$ cat src/rtl/ula_pkg.sv
// Shared opcode and control-state types for the multi-cycle ALU.
package ula_pkg;
  typedef enum logic [2:0] {
    OP_ADD, OP_SUB, OP_MUL, OP_AND, OP_OR, OP_XOR, OP_SHL, OP_SHR
  } op_t;

  typedef enum logic {IDLE, MUL} state_t;
endpackage

$ cat src/rtl/ula_mc_if.sv
// Request/result bundle between the register-file side and the ALU.
interface ula_mc_if #(parameter int N = 16);
  import ula_pkg::*;
  logic         start;
  op_t          op;
  logic [N-1:0] a, b;
  logic [N-1:0] r, rh;
  logic         zero, carry, busy, done;

  modport master (output start, op, a, b, input r, rh, zero, carry, busy, done);
  modport slave  (input start, op, a, b, output r, rh, zero, carry, busy, done);
endinterface

$ cat src/rtl/ula_mul_seq.sv
// Iterative shift-add multiplier: one multiplier bit per cycle, N cycles.
module ula_mul_seq #(parameter int N = 16) (
  input  logic           clk,
  input  logic           rst,
  input  logic           go,
  input  logic [N-1:0]   a,
  input  logic [N-1:0]   b,
  output logic           busy,
  output logic           done,
  output logic [2*N-1:0] p
);
  localparam int CW = $clog2(N) + 1;

  logic [N-1:0]   mcand;
  logic [2*N-1:0] acc;
  logic [2*N-1:0] acc_nxt;
  logic [N:0]     sum;
  logic [CW-1:0]  cnt;

  // Multiplier sits in the low half and drains out as the product shifts in.
  always_comb begin
    sum     = {1'b0, acc[2*N-1:N]} + (acc[0] ? {1'b0, mcand} : '0);
    acc_nxt = {sum, acc[N-1:1]};
  end

  // done/p flag the final iteration so the caller can register the product on the same edge.
  assign done = busy && (cnt == CW'(N - 1));
  assign p    = acc_nxt;

  always_ff @(posedge clk) begin
    if (rst) begin
      busy  <= 1'b0;
      cnt   <= '0;
      acc   <= '0;
      mcand <= '0;
    end else if (go && !busy) begin
      busy  <= 1'b1;
      cnt   <= '0;
      mcand <= a;
      acc   <= {{N{1'b0}}, b};
    end else if (busy) begin
      acc <= acc_nxt;
      cnt <= cnt + CW'(1);
      if (done) busy <= 1'b0;
    end
  end
endmodule

$ cat src/rtl/ula_mc.sv
// Multi-cycle ALU: single-cycle logic/add/sub/shift, N-cycle unsigned multiply.
module ula_mc import ula_pkg::*; #(parameter int N = 16) (
  input  logic     clk,
  input  logic     rst,
  ula_mc_if.slave  bus
);
  localparam logic [N-1:0] NV = N'(N);

  state_t         state, nstate;
  logic           go, alu_fire, mul_busy, mul_done;
  logic [2*N-1:0] prod;
  logic [N-1:0]   alu_r;
  logic           alu_c;
  logic [N:0]     s;

  always_ff @(posedge clk) begin
    if (rst) state <= IDLE;
    else     state <= nstate;
  end

  always_comb begin
    nstate   = state;
    go       = 1'b0;
    alu_fire = 1'b0;
    case (state)
      IDLE: if (bus.start) begin
        if (bus.op == OP_MUL) begin
          go     = 1'b1;
          nstate = MUL;
        end else begin
          alu_fire = 1'b1;
        end
      end
      MUL:     if (mul_done) nstate = IDLE;
      default: nstate = IDLE;
    endcase
  end

  ula_mul_seq #(.N(N)) u_mul (
    .clk (clk), .rst (rst), .go (go), .a (bus.a), .b (bus.b),
    .busy(mul_busy), .done(mul_done), .p (prod)
  );

  always_comb begin
    alu_r = '0;
    alu_c = 1'b0;
    s     = '0;
    case (bus.op)
      OP_ADD: begin
        s     = {1'b0, bus.a} + {1'b0, bus.b};
        alu_r = s[N-1:0];
        alu_c = s[N];
      end
      // Borrow out of the N+1-bit difference is exactly a < b.
      OP_SUB: begin
        s     = {1'b0, bus.a} - {1'b0, bus.b};
        alu_c = s[N];
        alu_r = s[N] ? '0 : s[N-1:0];
      end
      OP_AND:  alu_r = bus.a & bus.b;
      OP_OR:   alu_r = bus.a | bus.b;
      OP_XOR:  alu_r = bus.a ^ bus.b;
      OP_SHL:  alu_r = (bus.b >= NV) ? '0 : bus.a << bus.b;
      OP_SHR:  alu_r = (bus.b >= NV) ? '0 : bus.a >> bus.b;
      default: alu_r = '0;
    endcase
  end

  assign bus.busy = mul_busy;

  always_ff @(posedge clk) begin
    if (rst) begin
      bus.r     <= '0;
      bus.rh    <= '0;
      bus.zero  <= 1'b1;
      bus.carry <= 1'b0;
      bus.done  <= 1'b0;
    end else begin
      bus.done <= alu_fire | mul_done;
      if (alu_fire) begin
        bus.r     <= alu_r;
        bus.rh    <= '0;
        bus.zero  <= (alu_r == '0);
        bus.carry <= alu_c;
      end else if (mul_done) begin
        bus.r     <= prod[N-1:0];
        bus.rh    <= prod[2*N-1:N];
        bus.zero  <= (prod[N-1:0] == '0);
        bus.carry <= |prod[2*N-1:N];
      end
    end
  end
endmodule
$ cat src/flat_wrapper.sv
// flat-port wrapper written by rule: the top's interface ports become plain ports
module ula_mc_flat import ula_pkg::*;
#(parameter int N = 16)
  (clk, rst, bus_start, bus_op, bus_a, bus_b, bus_r, bus_rh, bus_zero, bus_carry, bus_busy, bus_done);
  ula_mc_if #(.N(N)) bus_i ();
  input  logic clk;
  input  logic rst;
  input wire logic [$bits(bus_i.start)-1:0] bus_start;
  input wire logic [$bits(bus_i.op)-1:0] bus_op;
  input wire logic [$bits(bus_i.a)-1:0] bus_a;
  input wire logic [$bits(bus_i.b)-1:0] bus_b;
  output wire logic [$bits(bus_i.r)-1:0] bus_r;
  output wire logic [$bits(bus_i.rh)-1:0] bus_rh;
  output wire logic [$bits(bus_i.zero)-1:0] bus_zero;
  output wire logic [$bits(bus_i.carry)-1:0] bus_carry;
  output wire logic [$bits(bus_i.busy)-1:0] bus_busy;
  output wire logic [$bits(bus_i.done)-1:0] bus_done;
  assign bus_i.start = bus_start;
  assign bus_i.op = bus_op;
  assign bus_i.a = bus_a;
  assign bus_i.b = bus_b;
  assign bus_r = bus_i.r;
  assign bus_rh = bus_i.rh;
  assign bus_zero = bus_i.zero;
  assign bus_carry = bus_i.carry;
  assign bus_busy = bus_i.busy;
  assign bus_done = bus_i.done;
  ula_mc #(.N(N)) u_core (.clk(clk), .rst(rst), .bus(bus_i));
endmodule
$ cat config.mk
export PLATFORM = asap7
export DESIGN_NAME = ula_mc_flat
export DESIGN_NICKNAME = d
export VERILOG_FILES = /design/src/rtl/ula_pkg.sv /design/src/rtl/ula_mc_if.sv /design/src/rtl/ula_mul_seq.sv /design/src/rtl/ula_mc.sv /design/src/flat_wrapper.sv
export SDC_FILE = /design/constraint.sdc
export NUM_CORES = 1
export LEC_CHECK = 0
export ABC_AREA = 0
export BUFFER_PORTS_ARGS = -buffer_cell BUFx4_ASAP7_75t_R
export CAP_MARGIN = 20
export CORE_MARGIN = 0.75
export CORE_UTILIZATION = 55
export CORNER = BC
export CTS_BUF_LIST = BUFx8_ASAP7_75t_R
export DETAILED_ROUTE_END_ITERATION = 6
export PLACE_DENSITY = 0.76
export SYNTH_ARGS = -nofsm -noshare
export SYNTH_HDL_FRONTEND = slang
export SYNTH_SLANG_ARGS = --single-unit
$ cat constraint.sdc
# times in ps, capacitances in fF
create_clock -name clk -period 915 [get_ports clk]
set_input_delay 137.25 -clock clk [delete_from_list [all_inputs] [get_ports clk]]
set_output_delay 137.25 -clock clk [all_outputs]
set_load 10 [all_outputs]
==> flow_summary.toml, run 1 <==
[sta]
timing.hold.ws_ps = 46.4
finalClockSkew_ps = 4.09
period_share_pct = 56.6
clock.fmax_mhz = 1930
rsz0062_at_grt = "false"
drv_slew = 0
tightest_slew_ps = 234
setup_ws_ps = 397
min_period_ps = 518
timing.slew.headroom_pct = 26.9
finalSetupTns_ps = 0
setup_viol = 0
finalHoldViolations = 0

[global_routing]
grt_first_pass_wirelength_um = 5230
grt_use_total_pct = 13.2
grt.overflow.total = 0
grt_pass1_vias = 9962
grt_start_max_net_pins = 55

[placement]
place_ws_ps = 378
dp_hpwl_um = 2600
dpl-instance-area_um2 = 145
port_buffers = 73
place_congestion = 0.636
placed_cells = 1339

[clock_tree]
cts_buffers = 9
clkTransAtPathRegs_ps = 15
hold_buffers = 0
cts_tree = "done"
clockBufferDepth = 2
clock_latency_ps = 44
ctsResizeCount = 0
clock-sinks = 90
post-cts-setup-buffer-count = 0
ctsHtreeMaxLevel = 3
clockRootBuffer = "BUFx8"

[floorplanning]
die_x_um = 17.6
die_area_um2 = 310
rows = 59
die_h_um = 17.6
core_um2 = 255
start_util_pct = 55.8
io_pins = 74

[worst_setup_path]
critical_path_buf_inv_count = 2
critPathKind = "input pin to flip-flop"
worstSetupEndpointType = "flip-flop"
crit_path_max_fanout = 47
cp_slowest_cell = "INVx1"
required_ps = 948
crit_chain = "BUFx4, INVx1, AOI221x1, OR4x1, OA211x2, OAI21x1, AO32x1, OA21x2, XOR2x2, AOI211x1, AND4x1, AO221x1"
crit_family = "compound AO/OA/AOI/OAI gates"
slowest_delay_ps = 106
crit_arrival_ps = 551
cp-start-kind = "input pin"

[pwr]
static-leakage-power_nw = 103
total_power_uw = 434
power_density_mw_per_mm2 = 2940
irDropWorstVdd_mv = 2.31

[yosys]
yosysSeqAreaShare_pct = 18.4
synth-seq-cells = 90
synth_fp_nets = 1298
ys_warn_count = 1
synth_ff_type = "DFFHQNx1"
avgSynthCellArea_um2 = 0.113
ys_types = 44
synth-async-reset-ratio_pct = 0
netlist_instances = 1258
syn_area_um2 = 143

[detailed_routing]
wl_m3_um = 1580
m4_length_um = 492
first_pass_iters = 4
viasPerCell = 8.82
wl_per_cell_um = 2.55
ant_nets = 0
first_iter_violations = 351
vias = 11900
wl_m2_um = 1280
drc_errors = 0
wl_um = 3450

[flow_run]
cap_violations = 0

[final_layout]
multiInputGateArea_um2 = 103
register_area_um2 = 26.2
nets = 1272
layoutNonFillerInstCount = 1355
antenna_cells = 0
finish.utilization_pct = 57.8
area.growth.synth_to_final_pct = 3.66
drive_gt1_share_pct = 39.8
fill_cells = 1385
final_common_cell = "NAND2x1"
mostFrequentLayoutCells = "NAND2x1, AO21x1, OA211x2, INVx1, DFFHQNx1"
final_area_um2 = 148

[run_status]
status = "complete, no violations"

[min_path]
hp-class = "flip-flop to flip-flop"
worst reg2reg max path, stage by stage, from the launching register on:
cell      delay [ps]
DFFHQNx1         105
OR3x1             56
OR2x2             24
NOR2x1            59
NAND2x1           85
AND2x2            35
OR3x1             23
OA21x2            16
NOR2x1             8
Yosys cell counts, types with 19 or more instances:
master / n / share of area, %
AND2x2: 67 / 4.1
AO21x1: 109 / 6.7
OA21x2: 78 / 5.6
AOI21x1: 19 / 1.6
DFFHQNx1: 90 / 18
OR4x1: 23 / 1.6
AND3x1: 45 / 2.8
XNOR2x2: 56 / 6.3
OA211x2: 105 / 8.6
NOR2x1: 52 / 3.2
OR2x2: 41 / 2.5
NAND2x1: 119 / 7.3
AOI211x1: 25 / 3.1
BUFx2: 109 / 5.6
INVx1: 102 / 3.1
MAJx2: 22 / 2.0
OR3x1: 57 / 3.5
path summary, 6_finish.rpt:
kind	endpoint	startpoint	slack, ps	cells after the start
min	u_core.u_mul.acc[5]$_SDFFE_PP0P_	u_core.u_mul.acc[6]$_SDFFE_PP0P_	46	1
min reg2reg	u_core.u_mul.acc[5]$_SDFFE_PP0P_	u_core.u_mul.acc[6]$_SDFFE_PP0P_	46	1
max	u_core.bus.zero$_SDFFE_PP1P_	bus_b[1]	397	12
max reg2reg	u_core.bus.r[8]$_SDFFE_PP0P_	u_core.u_mul.busy$_SDFF_PP0_	492	8
cells by family (layout without fill, tap and decap cells):
family | after synthesis | count (layout) | share of synthesized area, %
XOR/XNOR | 68 | 68 | 7.67
flip-flops | 90 | 90 | 18.4
AND/OR/NAND/NOR | 433 | 433 | 27.3
buffers and inverters | 214 | 193 | 8.97
adder cells (fa/ha/maj) | 24 | 24 | 2.31
AO/OA/AOI/OAI | 429 | 429 | 35.3
per-layer routing:
metal  vias up  share of wire (%)  GRT usage [%]
M6           0                  0              0
M2        6444                 37           33.3
M7           -                  0              0
M4          74                 14           3.41
M5           0                2.8           2.95
M3        1005                 46           24.8
M1        4426                  -              -
state kept, by name (all words and copies together), names as in the netlist:
name and flops:
u_core.u_mul.mcand 16, u_core.bus.carry 1, u_core.bus.zero 1, u_core.u_mul.cnt 5, u_core.u_mul.busy 1, u_core.bus.rh 16
u_core.bus.done 1, u_core.u_mul.acc 32, u_core.state 1, u_core.bus.r 16
power by group:
part           switching, mW  internal (mW)  total [mW]
combinational         0.0801         0.0723       0.153
clock                 0.0601         0.0591       0.119
sequential           0.00670          0.155       0.162
total                  0.147          0.287       0.434
cell type report:
type	count	share of cell area, %
clock buffer	11	1.30
clock inverter	5	0.375
inverter	102	3.02
multi-input combinational	954	70.0
sequential	90	17.8
tap	118	2.33
timing repair buffer	75	5.16
(Power assumes the default switching activity.)
==> run 2, diff against run 1 <==
--- a/config.mk
+++ b/config.mk
@@ -5,7 +5,7 @@
 export SDC_FILE = /design/constraint.sdc
 export NUM_CORES = 1
 export LEC_CHECK = 0
-export ABC_AREA = 0
+export ABC_AREA = 1
 export BUFFER_PORTS_ARGS = -buffer_cell BUFx4_ASAP7_75t_R
 export CAP_MARGIN = 20
 export CORE_MARGIN = 0.75
==> constraint.sdc (replaced) <==
# times in ps, capacitances in fF
create_clock -name clk -period 490 [get_ports clk]
set_input_delay 73.5 -clock clk [delete_from_list [all_inputs] [get_ports clk]]
set_output_delay 73.5 -clock clk [all_outputs]
set_load 10 [all_outputs]
==> run 2 against run 1 <==
  * Worst hold slack worse by 8.4 ps
  * Sequential power is 82% higher
  * Non-clock buffer count is 7 higher
  * Setup slack worse by 270 ps
  * Via count is 4.8% lower
  * Synthesized cell count is 6.7% higher
  * Combinational power is 85% higher
  * Wire length is 2.3% lower
  * Synthesized area is 2.2% higher
  * Cell count is 10% higher
  * Critical endpoint unchanged
==> flow_summary.toml, run 2 <==
[run_status]
status = "complete, no violations"

[yosys]
synth.top_cell.area_share_pct = 18.0
synth_compound_area_share_pct = 34.1
synth_comb_area_leader = "compound AO/OA/AOI/OAI gates"
yosysSeqAreaShare_pct = 18.0
synth_fp_nets = 1382
netlist_instances = 1342
synth_ff_type = "DFFHQNx1"
synth-seq-cells = 90
syn_area_um2 = 146
yosysTopAreaCell = "DFFHQNx1"
ys_types = 44
yosysMostFrequentCell = "INVx1"
yosys.area_share.simple_pct = 32.2
synth-xor-area-share_pct = 4.74
synth-async-reset-ratio_pct = 0
synthAdderAreaFrac_pct = 0.641
synthTopCellsByCount = "INVx1, NOR2x1, AO21x1"
synth_area_leaders = "DFFHQNx1, AOI21x1, NOR2x1"
ys_warn_count = 1
avgSynthCellArea_um2 = 0.109

[detailed_routing]
drc_errors = 0
wl_um = 3370
wl_m3_um = 1690
m4_length_um = 338
wl_m2_um = 1270
wl_per_cell_um = 2.25
ant_nets = 0
first_iter_violations = 197
vias = 11400
viasPerCell = 7.60
first_pass_iters = 4

[sta]
min_period_ps = 364
rsz0062_at_grt = "false"
finalClockSkew_ps = 3.74
period_share_pct = 74.4
finalHoldViolations = 0
timing.hold.ws_ps = 38.0
tightest_slew_ps = 160
drv_slew = 0
timing.slew.headroom_pct = 49.9
clock.fmax_mhz = 2740
finalSetupTns_ps = 0
setup_viol = 0

[floorplanning]
die_h_um = 17.8
die_x_um = 17.8
core_um2 = 263
die_area_um2 = 316
io_pins = 74
start_util_pct = 55.3
rows = 60

[clock_tree]
clockBufferDepth = 2
cts_tree = "done"
clock_latency_ps = 43
ctsHtreeMaxLevel = 3
post-cts-setup-buffer-count = 0
clkTransAtPathRegs_ps = 14
clockRootBuffer = "BUFx8"
cts_buffers = 9
ctsResizeCount = 0
hold_buffers = 0
clock-sinks = 90

[final_layout]
nets = 1411
multiInputGateArea_um2 = 104
area.growth.synth_to_final_pct = 6.00
fill_cells = 1457
largest_reg_flops = 32
drive_gt1_share_pct = 26.2
register_area_um2 = 26.2
antenna_cells = 0
largest-register = "u_core.u_mul.acc"
final_common_cell = "INVx1"
mostFrequentLayoutCells = "INVx1, NOR2x1, AO21x1, NAND2x1, AOI21x1"

[pwr]
irDropWorstVdd_mv = 3.94
total_power_uw = 789
power_density_mw_per_mm2 = 5110
static-leakage-power_nw = 104

[worst_setup_path]
worstRegToRegCells = 14
reg2reg_slack_ps = 133
r2r-end = "u_core.bus.carry$_SDFFE_PP0P_"
reg2reg_from = "u_core.u_mul.acc[0]$_SDFFE_PP0P_"
cp-start-kind = "input pin"
crit_arrival_ps = 392
crit_path_max_fanout = 22
critPathKind = "input pin to flip-flop"
worstSetupEndpointType = "flip-flop"
required_ps = 518

[min_path]
hold_end = "u_core.u_mul.mcand[2]$_SDFFE_PP0P_"
hp-start = "u_core.u_mul.mcand[2]$_SDFFE_PP0P_"
holdPathStages = 1
hp-class = "flip-flop to flip-flop"

[global_routing]
grt_start_max_net_pins = 45
grt_pass1_vias = 10300
grt_first_pass_wirelength_um = 5280
grt.overflow.total = 0
grt_use_total_pct = 12.8

[placement]
port_buffers = 73
dp_hpwl_um = 2760
place_congestion = 0.659

[flow_run]
cap_violations = 0
==> run 2: worst max path at each step <==
| stage | startpoint | to | slack [ps] | cells past startpoint |
|---|---|---|---|---|
| 4_1_cts | u_core.u_mul.acc[0]$_SDFFE_PP0P_ | u_core.bus.carry$_SDFFE_PP0P_ | 132 | 14 |
| 5_1_grt | bus_b[7] | u_core.bus.zero$_SDFFE_PP1P_ | 116 | 18 |
| 3_3_place_gp | bus_b[0] | u_core.bus.r[14]$_SDFFE_PP0P_ | 94 | 16 |
| 2_1_floorplan | bus_b[0] | u_core.bus.zero$_SDFFE_PP1P_ | 142 | 19 |
| 3_5_place_dp | bus_b[0] | u_core.bus.r[14]$_SDFFE_PP0P_ | 90 | 16 |
| 6_report | bus_b[7] | u_core.bus.zero$_SDFFE_PP1P_ | 126 | 18 |
==> run 2: area by class of cell <==
| type | count | share of cell area (%) |
|---|---|---|
| multi-input cells | 980 | 67.7 |
| flip-flops and latches | 90 | 17.0 |
| inverters | 208 | 6.09 |
| repair buffers | 82 | 5.34 |
| well taps | 120 | 2.27 |
| clock buffers | 10 | 1.13 |
| clock inverters | 6 | 0.519 |
==> run 2: critical path: stages <==
cell and delay [ps]:
BUFx4 21, NOR2x1 12, NAND2x1 14, NOR2x2 17
NAND2x2 55, NOR2x1 28, NAND2x1 24, NAND2x1 14
AND2x2 21, OAI21x1 12, NAND3x1 10, AOI21x1 17
NAND2x1 10, NOR2x1 10, NAND2x1 8, NOR2x1 10
AOI21x1 8, OAI21x1 9
==> run 2: cell families (layout without fill, tap and decap cells) <==
group | Yosys count | in the layout
buffers and inverters | 272 | 306
AO/OA/AOI/OAI | 459 | 459
AND/OR/NAND/NOR | 472 | 472
flip-flops | 90 | 90
adder cells (fa/ha/maj) | 6 | 6
XOR/XNOR | 43 | 43
==> run 2: power by group <==
group	switching (mW)	leakage, nW	internal [mW]
sequential	0.00471	14.8	0.290
clock	0.109	1.99	0.102
combinational	0.174	87.0	0.109
total	0.288	104	0.501
==> run 2: through the flow <==
stage | utilization, % | cells | cell area (um2) | setup WS, ps
6_report | 58.6 | 1496 | 154 | 126
5_1_grt | 58.6 | 1496 | 154 | 116
4_1_cts | 58.6 | 1496 | 154 | 132
3_5_place_dp | 57.7 | 1480 | 152 | 90.2
3_3_place_gp | 57.7 | 1480 | 152 | 93.6
2_1_floorplan | - | 1342 | 146 | 142
==> run 2: layer usage <==
metal  part of all wire (%)  GRT usage [%]
M3                       50           26.6
M5                      2.2           2.42
M6                        0              0
M2                       38           31.3
M4                       10           1.85
M7                        0              0
==> run 3, diff against run 2 <==
--- a/config.mk
+++ b/config.mk
@@ -5,7 +5,7 @@
 export SDC_FILE = /design/constraint.sdc
 export NUM_CORES = 1
 export LEC_CHECK = 0
-export ABC_AREA = 1
+export ABC_AREA = 0
 export BUFFER_PORTS_ARGS = -buffer_cell BUFx4_ASAP7_75t_R
 export CAP_MARGIN = 20
 export CORE_MARGIN = 0.75
@@ -13,7 +13,7 @@
 export CORNER = BC
 export CTS_BUF_LIST = BUFx8_ASAP7_75t_R
 export DETAILED_ROUTE_END_ITERATION = 6
-export PLACE_DENSITY = 0.76
+export PLACE_DENSITY = 0.79
 export SYNTH_ARGS = -nofsm -noshare
 export SYNTH_HDL_FRONTEND = slang
 export SYNTH_SLANG_ARGS = --single-unit
==> constraint.sdc (replaced) <==
# times in ps, capacitances in fF
create_clock -name clk -period 300 [get_ports clk]
set_input_delay 45 -clock clk [delete_from_list [all_inputs] [get_ports clk]]
set_output_delay 45 -clock clk [all_outputs]
set_load 10 [all_outputs]
==> run 3 against run 2 <==
  * The run now ends with negative setup slack unresolved
  * Wire length rose by 13%
  * Combinational power rose by 110%
  * Worst hold slack got worse by 3.7 ps
  * Global-route usage rose by 2.0 points
  * Largest cell class unchanged
==> flow_summary.toml, run 3 (synthesis gave the netlist of run 1 again) <==
[final_layout]
drive_gt1_share_pct = 51.4
nets = 1559
largest-register = "u_core.u_mul.acc"
final_common_cell = "BUFx3"
final_area_um2 = 176
antenna_cells = 0
mostFrequentLayoutCells = "BUFx3, NAND2x1, AO21x1, OA211x2, INVx1"
largest_reg_flops = 32
area.growth.synth_to_final_pct = 23.4

[pwr]
static-leakage-power_nw = 134
total_power_mw = 1.44
irDropWorstVdd_mv = 7.17
power_density_mw_per_mm2 = 8170

[placement]
port_buffers = 73
place_ws_ps = -63.9
dpl-instance-area_um2 = 171
place_congestion = 0.658
dp_hpwl_um = 3080

[detailed_routing]
ant_nets = 0
first_iter_violations = 406
m4_length_um = 541
wl_um = 3820
viasPerCell = 7.95
wl_m2_um = 1280
wl_per_cell_um = 2.33
first_pass_iters = 4
wl_m3_um = 1890
drc_errors = 0
vias = 13100

[clock_tree]
clockBufferDepth = 2
clock-sinks = 90
cts_buffers = 9
clockRootBuffer = "BUFx8"
clkTransAtPathRegs_ps = 16
cts_tree = "done"
ctsHtreeMaxLevel = 3
clock_latency_ps = 45

[sta]
tightest_slew_ps = 130
timing.hold.ws_ps = 34.3
setup_ws_ps = -49.1
min_period_ps = 349
period_share_pct = 116
finalHoldViolations = 0
setup_viol = 13
drv_slew = 0
rsz0062_at_grt = "true"
clock.fmax_mhz = 2860
finalClockSkew_ps = 4.00
timing.slew.headroom_pct = 59.3

[floorplanning]
rows = 59
io_pins = 74
die_h_um = 17.6
die_area_um2 = 310
start_util_pct = 55.8
die_x_um = 17.6
core_um2 = 255

[min_path]
hp-class = "input pin to flip-flop"

[worst_setup_path]
cp_slowest_cell = "DFFHQNx1"
cp-start-kind = "flip-flop"
worstSetupEndpointType = "flip-flop"
critPathKind = "flip-flop to flip-flop"
crit_path_max_fanout = 10
crit_arrival_ps = 390
crit_chain = "BUFx6f, NOR2x2, XNOR2x1, AO32x2, AOI211x1, OA33x2, OA211x2, XNOR2x1, OR5x1, OR4x1, AO211x2, OR5x1, AO221x2"
required_ps = 341
reg2reg_slack_ps = -49
slowest_delay_ps = 39

[global_routing]
grt.overflow.total = 0
grt_pass1_vias = 11600
grt_use_total_pct = 14.9
grt_start_max_net_pins = 42
grt_first_pass_wirelength_um = 5900

[flow_run]
cap_violations = 0

[run_status]
status = "finished with violations"
violations = "negative setup slack"
==> run 3: critical path: cells and delay by family (launching register included) <==
family	cells	cell delay (ps)
compound gates	6	145
xor+xnor	2	35
buf+inv	1	19
flops	1	39
simple gates	4	106
==> run 3: cell type report <==
| type | instances | area [um2] |
|---|---|---|
| inverter | 102 | 4.52 |
| clock inverter | 7 | 1.63 |
| tap | 118 | 3.44 |
| clock buffer | 9 | 1.57 |
| timing repair buffer | 362 | 34.8 |
| multi-input combinational | 954 | 104 |
| fill | 1287 | 79.6 |
| sequential | 90 | 26.3 |
==> run 3: final timing paths <==
path                                    startpoint                                  end  depth (start not counted)
hold reg to reg   u_core.u_mul.cnt[1]$_SDFFE_PP0P_     u_core.u_mul.cnt[1]$_SDFFE_PP0P_                          2
setup reg to reg  u_core.u_mul.acc[0]$_SDFFE_PP0P_        u_core.bus.carry$_SDFFE_PP0P_                         13
setup / recovery  u_core.u_mul.acc[0]$_SDFFE_PP0P_        u_core.bus.carry$_SDFFE_PP0P_                         13
hold / removal                           bus_a[10]  u_core.u_mul.mcand[10]$_SDFFE_PP0P_                          2
==> run 3: per-stage QoR <==
step	util [%]	setup TNS (ps)	instances
floorplan	-	-328	1258
global placement	67.0	-677	1616
detailed placement	67.0	-762	1616
CTS	68.5	-271	1636
global route	68.8	-367	1642
finish	68.8	-294	1642
==> run 3: timing repair <==
action                     4_1_cts  5_1_grt
hold endpoints to repair         0        0
setup endpoints to repair       14       16
setup buffers                    4        6
resized for setup                8        4
pin swaps                       13       27
hold buffers                     0        0
==> run 3: power by group <==
part | leakage (nW) | switching [mW] | internal (mW)
sequential | 14.8 | 0.0144 | 0.474
combinational | 117 | 0.279 | 0.308
clock | 2.06 | 0.202 | 0.159
==> run 3: per-layer routing <==
metal | share of wire (%) | track usage (%)
M7 | 0.13 | 0.185
M6 | 0.10 | 0.0206
M5 | 2.7 | 3.18
M4 | 14 | 2.80
M3 | 49 | 31.0
M2 | 33 | 34.9
